<file path="src/rtl/multi_sensor_speed_meter.sv">
// Multi-sensor lane speed meter: timestamps each sensor's rising edge in ms
// and divides 360*gap_cm by the per-segment ms delta to get 0.1 km/h units.
module multi_sensor_speed_meter #(
  parameter int unsigned SYS_FREQ    = 50000000,
  parameter int unsigned NUM_SENSORS = 3,
  parameter logic [16*(NUM_SENSORS-1)-1:0] GAP_CM = {16'd600, 16'd400},
  parameter int unsigned WIDTH_MS    = 16,
  parameter int unsigned WIDTH_SPEED = 14,
  parameter int unsigned SPEED_LIMIT = 600,
  parameter int unsigned TIMEOUT_MS  = 10000
) (
  input  logic                           clk,
  input  logic                           reset,
  input  logic [NUM_SENSORS-1:0]         sensor,
  output logic [WIDTH_SPEED-1:0]         speed,
  output logic [$clog2(NUM_SENSORS)-1:0] seg_idx,
  output logic                           speed_valid,
  output logic                           overspeed,
  output logic                           done,
  output logic                           timeout,
  output logic                           busy
);

  localparam int unsigned DIV   = SYS_FREQ / 1000;
  localparam int unsigned PRE_W = (DIV > 1) ? $clog2(DIV) : 1;
  localparam int unsigned NUM_W = 25;
  localparam int unsigned CNT_W = $clog2(NUM_W + 1);
  localparam int unsigned SEG_W = $clog2(NUM_SENSORS);
  localparam int unsigned IDX_W = $clog2(NUM_SENSORS + 1);
  localparam int unsigned NSEG  = NUM_SENSORS - 1;

  typedef enum logic {IDLE, MEASURE} state_t;

  // ---------------- input synchronisers and edge detect ----------------
  logic [NUM_SENSORS-1:0] sync1_q, sync1_d, sync2_q, sync2_d, prev_q, prev_d;
  logic [NUM_SENSORS-1:0] cap;

  // 2-FF synchroniser plus a third stage for rising-edge detection
  always_comb begin
    sync1_d = sensor;
    sync2_d = sync1_q;
    prev_d  = sync2_q;
    cap     = sync2_q & ~prev_q;
  end

  // ---------------- millisecond timebase ----------------
  logic [PRE_W-1:0]    pre_q, pre_d, pre_inc;
  logic [WIDTH_MS-1:0] ms_q, ms_d, ms_inc;
  logic                start_veh;

  // prescaler wrap advances the saturating ms counter
  always_comb begin
    pre_inc = pre_q + 1'b1;
    ms_inc  = ms_q;
    if (pre_q == PRE_W'(DIV - 1)) begin
      pre_inc = '0;
      if (ms_q != '1) ms_inc = ms_q + 1'b1;
    end
  end

  // timebase restarts on an accepted sensor 0 capture
  always_comb begin
    pre_d = start_veh ? '0 : pre_inc;
    ms_d  = start_veh ? '0 : ms_inc;
  end

  // ---------------- measurement FSM ----------------
  state_t                             state_q, state_d;
  logic [IDX_W-1:0]                   next_q, next_d;
  logic [NUM_SENSORS-1:0][WIDTH_MS-1:0] ts_q, ts_d;
  logic                               busy_q, busy_d, timeout_q, timeout_d;
  logic                               abort, accept, accept_last;
  logic [NSEG-1:0]                    pend_set;
  logic                               done_q;

  // sequence sensors in order; abort when the ms budget runs out
  always_comb begin
    state_d     = state_q;
    next_d      = next_q;
    ts_d        = ts_q;
    busy_d      = busy_q;
    timeout_d   = 1'b0;
    start_veh   = 1'b0;
    abort       = 1'b0;
    accept      = 1'b0;
    accept_last = 1'b0;
    pend_set    = '0;
    case (state_q)
      IDLE: begin
        if (cap[0]) begin
          start_veh = 1'b1;
          ts_d[0]   = '0;
          next_d    = IDX_W'(1);
          busy_d    = 1'b1;
          state_d   = MEASURE;
        end
      end
      MEASURE: begin
        for (int unsigned i = 1; i < NUM_SENSORS; i++) begin
          if (next_q == IDX_W'(i) && cap[i]) begin
            accept        = 1'b1;
            ts_d[i]       = ms_inc;
            pend_set[i-1] = 1'b1;
            if (i == NUM_SENSORS - 1) accept_last = 1'b1;
          end
        end
        if (accept) next_d = next_q + 1'b1;
        if (done_q) begin
          state_d = IDLE;
          busy_d  = 1'b0;
        end else if (ms_q == WIDTH_MS'(TIMEOUT_MS) &&
                     next_q != IDX_W'(NUM_SENSORS) && !accept_last) begin
          // the last-sensor capture wins a tie with the timeout
          timeout_d = 1'b1;
          abort     = 1'b1;
          busy_d    = 1'b0;
          pend_set  = '0;
          state_d   = IDLE;
        end
      end
      default: state_d = IDLE;
    endcase
  end

  // ---------------- sequential divider and result registers ----------------
  logic [NSEG-1:0]        pend_q, pend_d;
  logic                   dbusy_q, dbusy_d;
  logic [CNT_W-1:0]       cnt_q, cnt_d;
  logic [NUM_W-1:0]       quo_q, quo_d;
  logic [WIDTH_MS-1:0]    rem_q, rem_d, den_q, den_d;
  logic [SEG_W-1:0]       dseg_q, dseg_d, seg_q, seg_d;
  logic [WIDTH_SPEED-1:0] speed_q, speed_d;
  logic                   valid_q, valid_d, done_d, ovs_q, ovs_d;

  // serve lowest pending segment; restoring divide, one quotient bit per cycle
  always_comb begin
    logic                   found;
    logic [SEG_W-1:0]       sel;
    logic [15:0]            gap;
    logic [WIDTH_MS-1:0]    den_sel;
    logic [WIDTH_MS:0]      rem_sh;
    logic                   qbit;
    logic [NUM_W-1:0]       quo_nx;
    logic [WIDTH_SPEED-1:0] sat;

    pend_d  = pend_q;
    dbusy_d = dbusy_q;
    cnt_d   = cnt_q;
    quo_d   = quo_q;
    rem_d   = rem_q;
    den_d   = den_q;
    dseg_d  = dseg_q;
    seg_d   = seg_q;
    speed_d = speed_q;
    ovs_d   = ovs_q;
    valid_d = 1'b0;
    done_d  = 1'b0;

    found   = 1'b0;
    sel     = '0;
    gap     = '0;
    den_sel = '0;
    for (int unsigned i = 0; i < NSEG; i++) begin
      if (pend_q[i] && !found) begin
        found   = 1'b1;
        sel     = SEG_W'(i);
        gap     = GAP_CM[16*i +: 16];
        den_sel = ts_q[i+1] - ts_q[i];
      end
    end

    rem_sh = {rem_q, quo_q[NUM_W-1]};
    qbit   = (rem_sh >= {1'b0, den_q});
    quo_nx = {quo_q[NUM_W-2:0], qbit};
    if (den_q == '0 || |quo_nx[NUM_W-1:WIDTH_SPEED]) sat = '1;
    else                                              sat = quo_nx[WIDTH_SPEED-1:0];

    if (dbusy_q) begin
      rem_d = qbit ? WIDTH_MS'(rem_sh - {1'b0, den_q}) : rem_sh[WIDTH_MS-1:0];
      quo_d = quo_nx;
      cnt_d = cnt_q - 1'b1;
      if (cnt_q == CNT_W'(1)) begin
        dbusy_d = 1'b0;
        valid_d = 1'b1;
        seg_d   = dseg_q;
        speed_d = sat;
        ovs_d   = ovs_q | (sat > WIDTH_SPEED'(SPEED_LIMIT));
        done_d  = (dseg_q == SEG_W'(NSEG - 1));
      end
    end else if (found) begin
      dbusy_d     = 1'b1;
      cnt_d       = CNT_W'(NUM_W);
      quo_d       = NUM_W'(360) * NUM_W'(gap);
      rem_d       = '0;
      den_d       = den_sel;
      dseg_d      = sel;
      pend_d[sel] = 1'b0;
    end

    pend_d = pend_d | pend_set;

    if (abort) begin
      pend_d  = '0;
      dbusy_d = 1'b0;
      valid_d = 1'b0;
      done_d  = 1'b0;
      seg_d   = seg_q;
      speed_d = speed_q;
      ovs_d   = ovs_q;
    end
    if (start_veh) ovs_d = 1'b0;
  end

  // state register for every block above
  always_ff @(posedge clk) begin
    if (reset) begin
      sync1_q   <= '0;
      sync2_q   <= '0;
      prev_q    <= '0;
      pre_q     <= '0;
      ms_q      <= '0;
      state_q   <= IDLE;
      next_q    <= '0;
      ts_q      <= '0;
      busy_q    <= 1'b0;
      timeout_q <= 1'b0;
      pend_q    <= '0;
      dbusy_q   <= 1'b0;
      cnt_q     <= '0;
      quo_q     <= '0;
      rem_q     <= '0;
      den_q     <= '0;
      dseg_q    <= '0;
      seg_q     <= '0;
      speed_q   <= '0;
      valid_q   <= 1'b0;
      done_q    <= 1'b0;
      ovs_q     <= 1'b0;
    end else begin
      sync1_q   <= sync1_d;
      sync2_q   <= sync2_d;
      prev_q    <= prev_d;
      pre_q     <= pre_d;
      ms_q      <= ms_d;
      state_q   <= state_d;
      next_q    <= next_d;
      ts_q      <= ts_d;
      busy_q    <= busy_d;
      timeout_q <= timeout_d;
      pend_q    <= pend_d;
      dbusy_q   <= dbusy_d;
      cnt_q     <= cnt_d;
      quo_q     <= quo_d;
      rem_q     <= rem_d;
      den_q     <= den_d;
      dseg_q    <= dseg_d;
      seg_q     <= seg_d;
      speed_q   <= speed_d;
      valid_q   <= valid_d;
      done_q    <= done_d;
      ovs_q     <= ovs_d;
    end
  end

  assign speed       = speed_q;
  assign seg_idx     = seg_q;
  assign speed_valid = valid_q;
  assign overspeed   = ovs_q;
  assign done        = done_q;
  assign timeout     = timeout_q;
  assign busy        = busy_q;

endmodule

</file>
<file path="config.mk">
export PLATFORM = ihp-sg13g2
export DESIGN_NAME = multi_sensor_speed_meter
export DESIGN_NICKNAME = d
export VERILOG_FILES = /design/src/rtl/multi_sensor_speed_meter.sv
export SDC_FILE = /design/constraint.sdc
export NUM_CORES = 1
export LEC_CHECK = 0
export ABC_AREA = 0
export BUFFER_PORTS_ARGS = -buffer_cell sg13g2_buf_2
export CAP_MARGIN = 5
export CORE_MARGIN = 20
export CORE_UTILIZATION = 55
export DETAILED_ROUTE_END_ITERATION = 7
export PLACE_DENSITY = 0.73
export RECOVER_POWER = 100
export SYNTH_ARGS = -nofsm -noshare
export SYNTH_HDL_FRONTEND = slang
export SYNTH_SLANG_ARGS = --single-unit
</file>
<file path="constraint.sdc">
create_clock -name clk -period 5.48 [get_ports clk]
set_input_delay 1.096 -clock clk [delete_from_list [all_inputs] [get_ports clk]]
set_output_delay 1.096 -clock clk [all_outputs]
set_load 0.05 [all_outputs]
</file>
### After elaboration in Yosys (flattened, before gate mapping)

Index checks and enable logic that the tools add are counted.

| word-level totals | value |
|---|---|
| output and inout bits | 21 |
| register bits after elaboration | 164 |
| input port bits | 5 |

| operators by class | value |
|---|---|
| multipliers | 1 |
| bitwise logic cells | 10 |
| reductions and logical operators | 23 |
| add/sub/neg operators | 6 |
| muxes and demuxes | 48 |
| $lt $le $gt $ge | 4 |
| eq/ne operators | 11 |

Operators by type and width:

| kind | count |
|---|---|
| $mux W16 | 8 |
| $mux W25 | 2 |
| $add A16 B1 Y16 const B | 2 |
| $sub A16 B16 Y16 | 2 |
| $mux W1 | 23 |
| $mul A6 B16 Y22 const A | 1 |
| $ge A17 B16 Y1 | 1 |
| $eq A16 B14 Y1 const B | 1 |
| $eq A16 B16 Y1 const B | 1 |
| $logic_not A16 Y1 | 1 |
| $ne A16 B16 Y1 const B | 1 |
| $gt A14 B10 Y1 const B | 1 |
| $mux W14 | 1 |
| $mux W2 | 7 |
| $reduce_or A11 Y1 | 1 |
| $mux W5 | 2 |
| $reduce_and A2 Y1 | 5 |
| $mux W9 | 1 |
| $logic_and A1 B1 Y1 | 6 |
| $reduce_or A3 Y1 | 2 |
| $eq A5 B1 Y1 const B | 1 |
| $sub A5 B1 Y5 const B | 1 |
| $eq A2 B1 Y1 const B | 2 |
| $ne A2 B2 Y1 const B | 2 |
| other kinds (22) | 28 |

### Depth between registers and ports, before layout

Gate-level depths: netlist of the first run.

| depth | value |
|---|---|
| word-level depth | 13 |
| depth in mapped cells | 14 |
| gate-level depth less buffers | 11 |

### Worst setup path after synthesis of the first run

Ideal clock, no wire load.

| timing path | value |
|---|---|
| path type | input to register |
| start point | in reset |
| end point | reg rem_q[14] |
| path slack | 3.583 ns |
| buffers on the path | 2 |
| arrival time | 1.773 ns |
| cell stages on the path | 7 |
| setup time | 0.124 ns |
| data required time | 5.356 ns |
| cells stage by stage | buf_1 nand2b_1 buf_1 nor2_1 o21ai_1 a22oi_1 or4_1 |

RTL lines:

| element | line | text |
|---|---|---|
| start, declared | 13 | `input logic reset,` |
| end signal, assigned | 254 | `rem_q <= rem_d;` |
| end, declared | 130 | `logic [WIDTH_MS-1:0] rem_q, rem_d, den_q, den_d;` |

### Final worst setup path of the first run

| timing path | value |
|---|---|
| start point | reg den_q[1] |
| end point | reg rem_q[2] |

| on the way | value |
|---|---|
| cells in the longest elaborated chain, start to end | 3 |

RTL lines:

| element | line | text |
|---|---|---|
| start, declared | 130 |  |
| start signal, assigned | 255 | `den_q <= den_d;` |
| $sub A16 B16 Y16 or $ge A17 B16 Y1 (tied branches) | 179, 173 |  |
| $mux W16 (*) | 179 | `rem_d = qbit ? WIDTH_MS'(rem_sh - {1'b0, den_q}) : rem_sh[WIDTH_MS-1:0];` |
| $mux W16 (*) | 178 | `if (dbusy_q) begin` |

Mark *: on every way between the ends. The rest lies on a longest branch, timed or not.
A chain may end at the register's enable or synchronous reset.

==> results of run 1 <==
## layer usage
layer | track usage (%) | up-vias
Metal1 | - | 4150
Metal2 | 19.5 | 3305
Metal3 | 13.1 | 102
Metal4 | 0.00981 | 3
Metal5 | 0 | -
## cells in the mapped netlist (all sizes together) (5+ instances only)
cell / number / area, sq um
dfrbpq: 162 / 7940
nor2: 155 / 1120
a21oi: 92 / 840
buf: 81 / 621
nand2: 81 / 588
nor3: 81 / 742
inv: 58 / 318
o21ai: 47 / 426
nor2b: 44 / 403
nand2b: 42 / 386
xnor2: 35 / 508
a22oi: 33 / 358
and2: 31 / 281
a221oi: 28 / 406
nand3: 27 / 245
nor4: 18 / 196
or2: 17 / 156
nand4: 16 / 174
mux2: 13 / 236
xor2: 13 / 189
nand3b: 7 / 88.9
or3: 5 / 63.5
## final timing paths
check              from        end  slack, ns
max            den_q[1]   rem_q[2]       3.10
min          sync1_q[2]  prev_d[2]       0.26
max reg2reg    den_q[1]   rem_q[2]       3.10
min reg2reg  sync1_q[2]  prev_d[2]       0.26
## cell families after synthesis
logic type	Yosys count
and+or+nand+nor	536
AOI/OAI and AO/OA	204
DFF	162
buffers and inverters	139
xor gates and xnor gates	48
muxes	13
other	2
## cell type report
class	count	area (sq um)	share of cell area [%]
flip-flops and latches	162	7940	41.4
multi-input cells	801	7620	39.7
clock buffers	49	1500	7.85
tie cells	163	1180	6.17
repair buffers	82	601	3.13
inverters	58	318	1.66
clock inverters	2	10.9	0.0568
## power breakdown
part / internal (uW) / switching [uW] / total (uW)
registers: 1610 / 2.32 / 1610
logic: 8.91 / 32.0 / 41.1
clock network: 866 / 390 / 1260
## through the flow
stage / setup slack (ns) / util [%] / area [sq um] / total power (uW)
2_1_floorplan: 3.58 / - / 17700 / 1660
4_1_cts: 3.16 / 65.4 / 19200 / 2920
5_1_grt: 2.90 / 65.2 / 19200 / 2980
3_5_place_dp: 3.06 / 60.2 / 17700 / 1660
6_report: 3.10 / 65.2 / 19200 / 2910
3_3_place_gp: 3.11 / 60.2 / 17700 / 1660
## flip-flops by register name, indices dropped and copies added, names as in the netlist
signal,count
cnt_q,5
seg_idx,1
overspeed,1
sync1_q,3
pend_q,2
busy,1
rem_q,16
den_q,16
pre_q,16
dseg_q,1
speed,14
prev_q,3
speed_valid,1
prev_d,3
quo_q,25
ms_q,16
state_q,1
dbusy_q,1
timeout,1
ts_q,32
done,1
next_q,2
## worst register-to-register path, delay by kind of cell, from the launching register on
kind            cells  stage delay, ns
compound gates      7            1.21
mux                 1            0.20
flops               1            0.22
buf+inv             1            0.24
simple gates        3            0.39
==> qor.csv, run 1 <==
metric;value;unit
GRT Resource Usage Total;7.99;%
Period minus WS final;2.38;ns
largest family of logic cells by synthesized area;simple AND/OR/NAND/NOR gates;
worst slew pin tran;0.558;ns
Final Hold Fails;0;
DR WL/cell;20.2;microns
WP depth;12;
pins over their fanout limit;1;
Worst Reg-to-Reg Cells;12;
Resized Gates After CTS;0;
Synth cell types;37;
final wirelength;26600;microns
root buffer cell;buf_8;
fillers;1496;
Slew Viols, Final;0;
Hold Path Class;register to register;
clock skew;0.0121;ns
vias in the first global route;7593;
# hold bufs at CTS;0;
H-tree Lvls;5;
Seq/Total Area, Yosys;48.0;%
Metal4 WL;545;microns
Leakage;0.731;uW
initial antenna violation count;0;
Die Y;213;microns
WP data required;5.72;ns
Top Metal Used;Metal5;
core footprint;29400;sq um
post-synthesis mux area share;1.43;%
Placement Rows;45;
RSZ-0062 raised after global routing;false;
worst hold path stage count;1;
Post-Synthesis Cells;1104;
Clk Latency, worst-skew pair;0.37;ns
status;finished with violations;
critical path arrival;2.63;ns
final hold slack;0.261;ns
CP Class;register to register;
crit path buf inv count;1;
Synth Flop Type;dfrbpq_1;
# IOs;26;
simple-gate share of the synthesized area;27.9;%
Worst setup SP type;register;
worst-path maximum fanout;6;
post-CTS setup buffer count;0;
post-route insts no fill;1317;
post-synthesis xor/xnor area fraction;4.22;%
Num CTS Buffers;49;
area of the die;45500;sq um
n_taps;0;
CTS sink count;162;
most frequent cells in the layout;dfrbpq_1, tiehi, nor2_1, a21oi_1;
routability cong.;0.473;
Synth Register Bits;162;
Post-Syn Area per Cell;15.0;sq um
slowest stage delay, CP;0.24;ns
YS warnings;1;
DP Wirelength;20300;microns
dpl cells;1266;
Metal3 routed WL;12000;microns
vias per inst;5.74;
Remaining Overflow, GRT;0;
DRC violation count after routing;0;
CP endpoint kind;register;
worst path cell trace;nand2b_2 -> a221oi_1 -> o21ai_1 -> a21oi_1 -> o21ai_1 -> a221oi_1 -> or2_2 -> a221oi_1 -> o21ai_1 -> buf_1 -> mux2_1 -> nand2b_1;
Slowest cell on crit path;a221oi_1;
crit-path leading delay family;compound AO/OA/AOI/OAI gates;
Metal2 WL;14000;microns
Max clock buf depth;3;
ANT cells;0;
starting density of the core;56.2;%
share of cells above drive strength 1;4.25;%
TritonRoute pass-1 iters;4;
Mapped Area;16500;sq um
Max Freq;420;MHz
setup TNS;0;ns
VDD IR-drop max;0.00216;V
Rel. slew slack;77.8;%
area growth from synthesis to layout;16.0;%
port buffer count;24;
nets;1322;
pin count of the biggest net entering global routing;17;
Die W;213;microns
first-pass GRT wire length;44000;microns
maxcap violations;0;
final setup violating endpoints;0;
DRT iter0 DRCs;331;
Tcrit/Tclk final;43.5;%
TritonCTS clock tree;done;
complex-gate fraction of the synthesized area;12.6;%
Reg clk slew, reported paths;0.03;ns
post-route ant nets;0;
vias;7560;
pwr dens;152;nW/um^2
failing checks;fanout limit;
Power figures use the tool's default switching activity.
==> inputs of run 2 (changes only) <==
--- a/config.mk
+++ b/config.mk
@@ -11,7 +11,7 @@
 export CORE_MARGIN = 20
 export CORE_UTILIZATION = 55
 export DETAILED_ROUTE_END_ITERATION = 7
-export PLACE_DENSITY = 0.73
+export PLACE_DENSITY = 0.76
 export RECOVER_POWER = 100
 export SYNTH_ARGS = -nofsm -noshare
 export SYNTH_HDL_FRONTEND = slang
==> constraint.sdc (replaced) <==
create_clock -name clk -period 2 [get_ports clk]
set_input_delay 0.4 -clock clk [delete_from_list [all_inputs] [get_ports clk]]
set_output_delay 0.4 -clock clk [all_outputs]
set_load 0.05 [all_outputs]
==> run 2 against run 1 <==
Effect of this change: the run ends with fanout limit, setup timing unresolved; clock power grew to 2.7 times the previous value; die area unchanged; cell area is 2.9% higher; highest routed layer is now Metal4; largest cell class unchanged; sequential cell count unchanged; non-clock buffer count grew 57; via count is 4.3% higher; hold slack got worse by 0.081 ns.
==> qor.csv, run 2 (synthesis gave the netlist of run 1 again) <==
metric;value;unit;change
Num CTS Buffers;49;;unchanged
max FFs per register;32;;unchanged
pwr dens;405;nW/um^2;+170%
DR WL/cell;21.1;microns;+4.5%
starting density of the core;56.2;%;unchanged
Clk Latency, worst-skew pair;0.38;ns;about the same
# IOs;26;;unchanged
WP data required;2.26;ns;-3.46 ns
initial antenna violation count;0;;unchanged
VDD IR-drop max;0.00571;V;+160%
vias in the first global route;7854;;+3.4%
Tcrit/Tclk final;102;%;+58 points
final wirelength;29000;microns;+9.0%
fillers;1449;;-3.1%
Leakage;0.710;uW;-2.9%
post-route ant nets;0;;unchanged
root buffer cell;buf_8;;
clock skew;0.0170;ns;+0.00495 ns
area growth from synthesis to layout;19.4;%;
pins over their fanout limit;1;;unchanged
Hold Path Class;input pin to register;;
Setup WS post-layout;-0.0372;ns;-3.13 ns
routability cong.;0.467;;-1.2%
Rel. slew slack;84.2;%;+6.5 points
Remaining Overflow, GRT;0;;unchanged
most frequent cells in the layout;tiehi, dfrbpq_1, nor2_1, buf_1, a21oi_1;;
RSZ-0062 raised after global routing;true;;
Placement Rows;45;;unchanged
Worst Hold Launch;sensor[0];;
CP Class;register to register;;
hold path endpoint;sync1_q[0];;
worst-path maximum fanout;4;;-2
n_taps;0;;unchanged
core footprint;29400;sq um;unchanged
r2r startpoint;den_q[1];;
Slew Viols, Final;0;;unchanged
Crit Reg-Reg Endpoint;rem_q[14];;
Reg2Reg Setup Slack;-0.04;ns;-3.13 ns
area of the die;45500;sq um;unchanged
Worst setup SP type;register;;
Metal2 WL;16000;microns;+14%
DRC violation count after routing;0;;unchanged
DRT iter0 DRCs;449;;+36%
CTS sink count;162;;unchanged
worst hold path stage count;2;;+1
vias;7887;;+4.3%
Worst Reg-to-Reg Cells;14;;+2
Die Y;213;microns;unchanged
Die W;213;microns;unchanged
Top Registers;ts_q: 32 flops, quo_q: 25 flops;;
Final Hold Fails;0;;unchanged
Max Freq;491;MHz;+17%
nets;1379;;+4.3%
port buffer count;24;;unchanged
final setup violating endpoints;10;;+10
ANT cells;0;;unchanged
failing checks;fanout limit, setup timing;;
Biggest register;ts_q;;
maxcap violations;0;;unchanged
area post-placement;17900;sq um;+1.0%
pin count of the biggest net entering global routing;17;;unchanged
final non-filler cell area;19700;sq um;+2.9%
share of cells above drive strength 1;6.26;%;+2.0 points
status;finished with violations;;
DP Wirelength;21300;microns;+5.0%
TritonRoute pass-1 iters;5;;+1
# hold bufs at CTS;0;;unchanged
Metal4 WL;918;microns;+68%
setup TNS;-0.107;ns;-0.107 ns
CP endpoint kind;register;;
H-tree Lvls;5;;unchanged
most common cell after layout, fill and taps aside;tiehi;;
Metal3 routed WL;12100;microns;+0.60%
Register Area;7950;sq um;+0.14%
vias per inst;5.74;;about the same
critical path arrival;2.29;ns;-0.34 ns
first-pass GRT wire length;47300;microns;+7.5%
Period minus WS final;2.04;ns;-0.345 ns
multi-input logic area;7690;sq um;+0.93%
TritonCTS clock tree;done;;
Post-Place Setup Slack;-0.115;ns;-3.17 ns
Max clock buf depth;3;;unchanged
Reg clk slew, reported paths;0.03;ns;about the same
GRT Resource Usage Total;8.62;%;+0.63 points
worst slew pin tran;0.395;ns;-0.162 ns
==> run 2: worst max-delay path by stage <==
| stage | start | endpoint | slack, ns | cells past startpoint |
|---|---|---|---|---|
| 2_1_floorplan | den_q[1] | rem_q[9] | 0.14 | 13 |
| 3_3_place_gp | den_q[1] | rem_q[4] | -0.04 | 12 |
| 3_5_place_dp | den_q[1] | rem_q[4] | -0.12 | 12 |
| 4_1_cts | den_q[1] | rem_q[4] | 0.02 | 13 |
| 5_1_grt | den_q[1] | rem_q[14] | -0.17 | 14 |
| 6_report | den_q[1] | rem_q[14] | -0.04 | 14 |
==> run 2: worst max-delay path, stage by stage (launching register included) <==
cell and delay, ns:
dfrbpq_2 0.19, nand2b_2 0.11, a221oi_1 0.19, buf_1 0.13
o21ai_1 0.10, a21oi_2 0.08, o21ai_1 0.08, a221oi_1 0.19
buf_1 0.12, o21ai_1 0.08, a221oi_1 0.21, buf_2 0.14
nor3_2 0.03, nand2b_1 0.09, or4_1 0.19
==> run 2: metal layers <==
metal   global-route usage [%]  share of wire [%]  up-vias
Metal2                    22.2                 55     3456
Metal1                       -                  -     4259
Metal4                   0.167                3.2        0
Metal3                    13.2                 42      172
Metal5                       0                  0        -
==> run 2: report_power, final <==
group          internal (uW)  switching [uW]
clock network           2370            1070
logic                   28.9            91.8
registers               4410            6.50
total                   6810            1170
==> run 2: what timing repair did <==
item	in CTS	in global routing
setup buffers	7	32
setup endpoints to repair	17	50
resized for setup	3	30
pin swaps	6	37
==> run 2: layout make-up <==
class	count	share of cell area (%)
flip-flops and latches	162	40.3
multi-input cells	801	39.0
clock buffers	49	7.62
tie cells	163	6.00
repair buffers	139	5.46
inverters	58	1.61
clock inverters	2	0.0552
==> run 2: stage by stage <==
step                      power, uW  util (%)  hold slack, ns  cells
after floorplan                4540         -           0.246   1265
after global placement         4560      60.9           0.247   1290
after detailed placement       4560      60.9           0.251   1290
after CTS                      8020      66.2           0.149   1348
after global routing           8200      67.1           0.128   1374
final                          7980      67.1           0.180   1374
==> inputs of run 3 (changes only) <==
--- a/config.mk
+++ b/config.mk
@@ -13,6 +13,7 @@
 export DETAILED_ROUTE_END_ITERATION = 7
 export PLACE_DENSITY = 0.76
 export RECOVER_POWER = 100
+export SKIP_LAST_GASP = 1
 export SYNTH_ARGS = -nofsm -noshare
 export SYNTH_HDL_FRONTEND = slang
 export SYNTH_SLANG_ARGS = --single-unit
==> run 3 against run 2 <==
Effect of this change: the run still ends with fanout limit, setup timing unresolved; wire length about the same; core utilization about the same; highest routed layer unchanged; largest power group unchanged; via count decreased by 0.18%; hold slack about the same; largest cell class unchanged; combinational power about the same; sequential share of layout area about the same.
==> qor.csv, run 3 (synthesis gave the netlist of run 1 again) <==
metric;value;unit;change
status;finished with violations;;
failing checks;fanout limit, setup timing;;
Clock power frac;43.2;%;about the same
Flop pwr share;55.3;%;about the same
post-route ant nets;0;;unchanged
CP Class;register to register;;
ANT cells;0;;unchanged
DR WL/cell;21.1;microns;about the same
WP data required;2.26;ns;about the same
Slowest cell on crit path;a221oi_1;;
RSZ-0062 raised after global routing;true;;
Setup WS post-layout;-0.0333;ns;+0.00392 ns
port buffer count;24;;unchanged
Sw Ratio;14.7;%;about the same
worst-path maximum fanout;4;;unchanged
vias per inst;5.73;;-0.18%
Biggest register;ts_q;;
pwr dens;405;nW/um^2;about the same
DRT iter0 DRCs;467;;+4.0%
VDD IR-drop max;0.00571;V;about the same
Slew Viols, Final;0;;unchanged
crit-path leading delay family;compound AO/OA/AOI/OAI gates;;
Reg clk slew, reported paths;0.03;ns;about the same
Metal2 WL;16100;microns;+0.22%
routability cong.;0.467;;unchanged
root buffer cell;buf_8;;
most frequent cells in the layout;tiehi, dfrbpq_1, nor2_1, buf_1, a21oi_1;;
Rel. slew slack;84.3;%;about the same
crit path buf inv count;3;;unchanged
Clk Latency, worst-skew pair;0.38;ns;about the same
final hold slack;0.180;ns;-0.0000200 ns
setup TNS;-0.127;ns;-0.0199 ns
Max Freq;492;MHz;+0.19%
Period minus WS final;2.03;ns;-0.00392 ns
Placement Rows;45;;unchanged
pin count of the biggest net entering global routing;17;;unchanged
initial antenna violation count;0;;unchanged
max FFs per register;32;;unchanged
Int Power;6810;uW;about the same
Max clock buf depth;3;;unchanged
CP endpoint kind;register;;
TritonCTS clock tree;done;;
Top Registers;ts_q: 32 flops, quo_q: 25 flops;;
vias in the first global route;7854;;unchanged
pins over their fanout limit;1;;unchanged
CTS sink count;162;;unchanged
share of cells above drive strength 1;6.11;%;-0.15 points
Comb pwr share;1.5;%;about the same
area growth from synthesis to layout;19.4;%;about the same
final wirelength;29000;microns;about the same
starting density of the core;56.2;%;unchanged
Tcrit/Tclk final;102;%;-0.20 points
Die Y;213;microns;unchanged
vias;7873;;-0.18%
DRC violation count after routing;0;;unchanged
most common cell after layout, fill and taps aside;tiehi;;
fillers;1449;;unchanged
worst path cell trace;nand2b_2 -> a221oi_1 -> buf_1 -> o21ai_1 -> a21oi_2 -> o21ai_1 -> a221oi_1 -> buf_1 -> o21ai_1 -> a221oi_1 -> buf_2 -> nor3_2 -> nand2b_1 -> or4_1;;
Final Hold Fails;0;;unchanged
Remaining Overflow, GRT;0;;unchanged
H-tree Lvls;5;;unchanged
core footprint;29400;sq um;unchanged
DP Wirelength;21300;microns;unchanged
slowest stage delay, CP;0.20;ns;about the same
nets;1379;;unchanged
P_sw;1170;uW;about the same
# IOs;26;;unchanged
Metal4 WL;880;microns;-4.1%
Hold Path Class;input pin to register;;
Die W;213;microns;unchanged
Leakage;0.711;uW;about the same
Metal3 routed WL;12100;microns;+0.24%
clock skew;0.0170;ns;-0.0000125 ns
Worst setup SP type;register;;
worst slew pin tran;0.395;ns;-0.000545 ns
critical path arrival;2.29;ns;about the same
n_taps;0;;unchanged
final setup violating endpoints;11;;+1
maxcap violations;0;;unchanged
GRT Resource Usage Total;8.62;%;unchanged
TritonRoute pass-1 iters;7;;+2
Num CTS Buffers;49;;unchanged
Reg2Reg Setup Slack;-0.03;ns;about the same
area of the die;45500;sq um;unchanged
first-pass GRT wire length;47300;microns;unchanged
-- run 3: cell count changes in the layout (fill, tap and decap cells not counted) --
| cell | previous run | this run |
|---|---|---|
| a21oi_1 | 87 | 88 |
| a21oi_2 | 5 | 4 |
| buf_1 | 125 | 126 |
| buf_2 | 11 | 10 |
-- run 3: power groups by stage --
stage | Sequential, uW | Clock [uW] | Combinational [uW]
2_1_floorplan | 4450 | 0 | 86.0
3_3_place_gp | 4450 | 0 | 109
3_5_place_dp | 4450 | 0 | 110
4_1_cts | 4410 | 3490 | 112
5_1_grt | 4410 | 3650 | 138
6_report | 4410 | 3450 | 121
-- run 3: worst paths after layout --
check | start | endpoint | cells past startpoint
max reg2reg | den_q[1] | rem_q[14] | 14
min reg2reg | sync1_q[1] | prev_d[1] | 1
min | sensor[0] | sync1_q[0] | 2
max | den_q[1] | rem_q[14] | 14
-- run 3: metrics by stage --
stage | setup slack (ns) | total power (uW) | instance area (sq um) | std cells | utilization (%)
2_1_floorplan | 0.141 | 4540 | 17700 | 1265 | -
3_3_place_gp | -0.0384 | 4560 | 17900 | 1290 | 60.9
3_5_place_dp | -0.115 | 4560 | 17900 | 1290 | 60.9
4_1_cts | 0.0189 | 8020 | 19500 | 1348 | 66.2
5_1_grt | -0.170 | 8200 | 19700 | 1374 | 67.1
6_report | -0.0333 | 7980 | 19700 | 1374 | 67.1
-- run 3: worst register-to-register path, stage by stage, from the launching register on --
cell and delay [ns]:
dfrbpq_2 0.19, nand2b_2 0.11, a221oi_1 0.19, buf_1 0.13, o21ai_1 0.09, a21oi_2 0.08, o21ai_1 0.08, a221oi_1 0.19
buf_1 0.12, o21ai_1 0.08, a221oi_1 0.20, buf_2 0.14, nor3_2 0.03, nand2b_1 0.09, or4_1 0.19
-- run 3: what timing repair did --
action,in CTS,in global routing
endpoints found under the setup margin,17,50
resized for setup,3,28
hold buffers,0,0
pin swaps,6,36
setup buffers,7,32
endpoints found under the hold margin,0,0
-- run 3: layer usage --
layer / part of all wire, % / up-vias / track usage, %
Metal2: 55 / 3453 / 22.2
Metal5: 0 / - / 0
Metal4: 3.0 / 0 / 0.167
Metal1: - / 4256 / -
Metal3: 42 / 164 / 13.2
-- run 3: area by class of cell --
type,instances,area [sq um],share of cell area [%]
Inverter,58,318,1.61
Timing Repair Buffer,139,1080,5.46
Sequential cell,162,7950,40.3
Clock inverter,2,10.9,0.0552
Clock buffer,49,1500,7.63
Tie cell,163,1180,6.00
Multi-Input combinational cell,801,7680,39.0
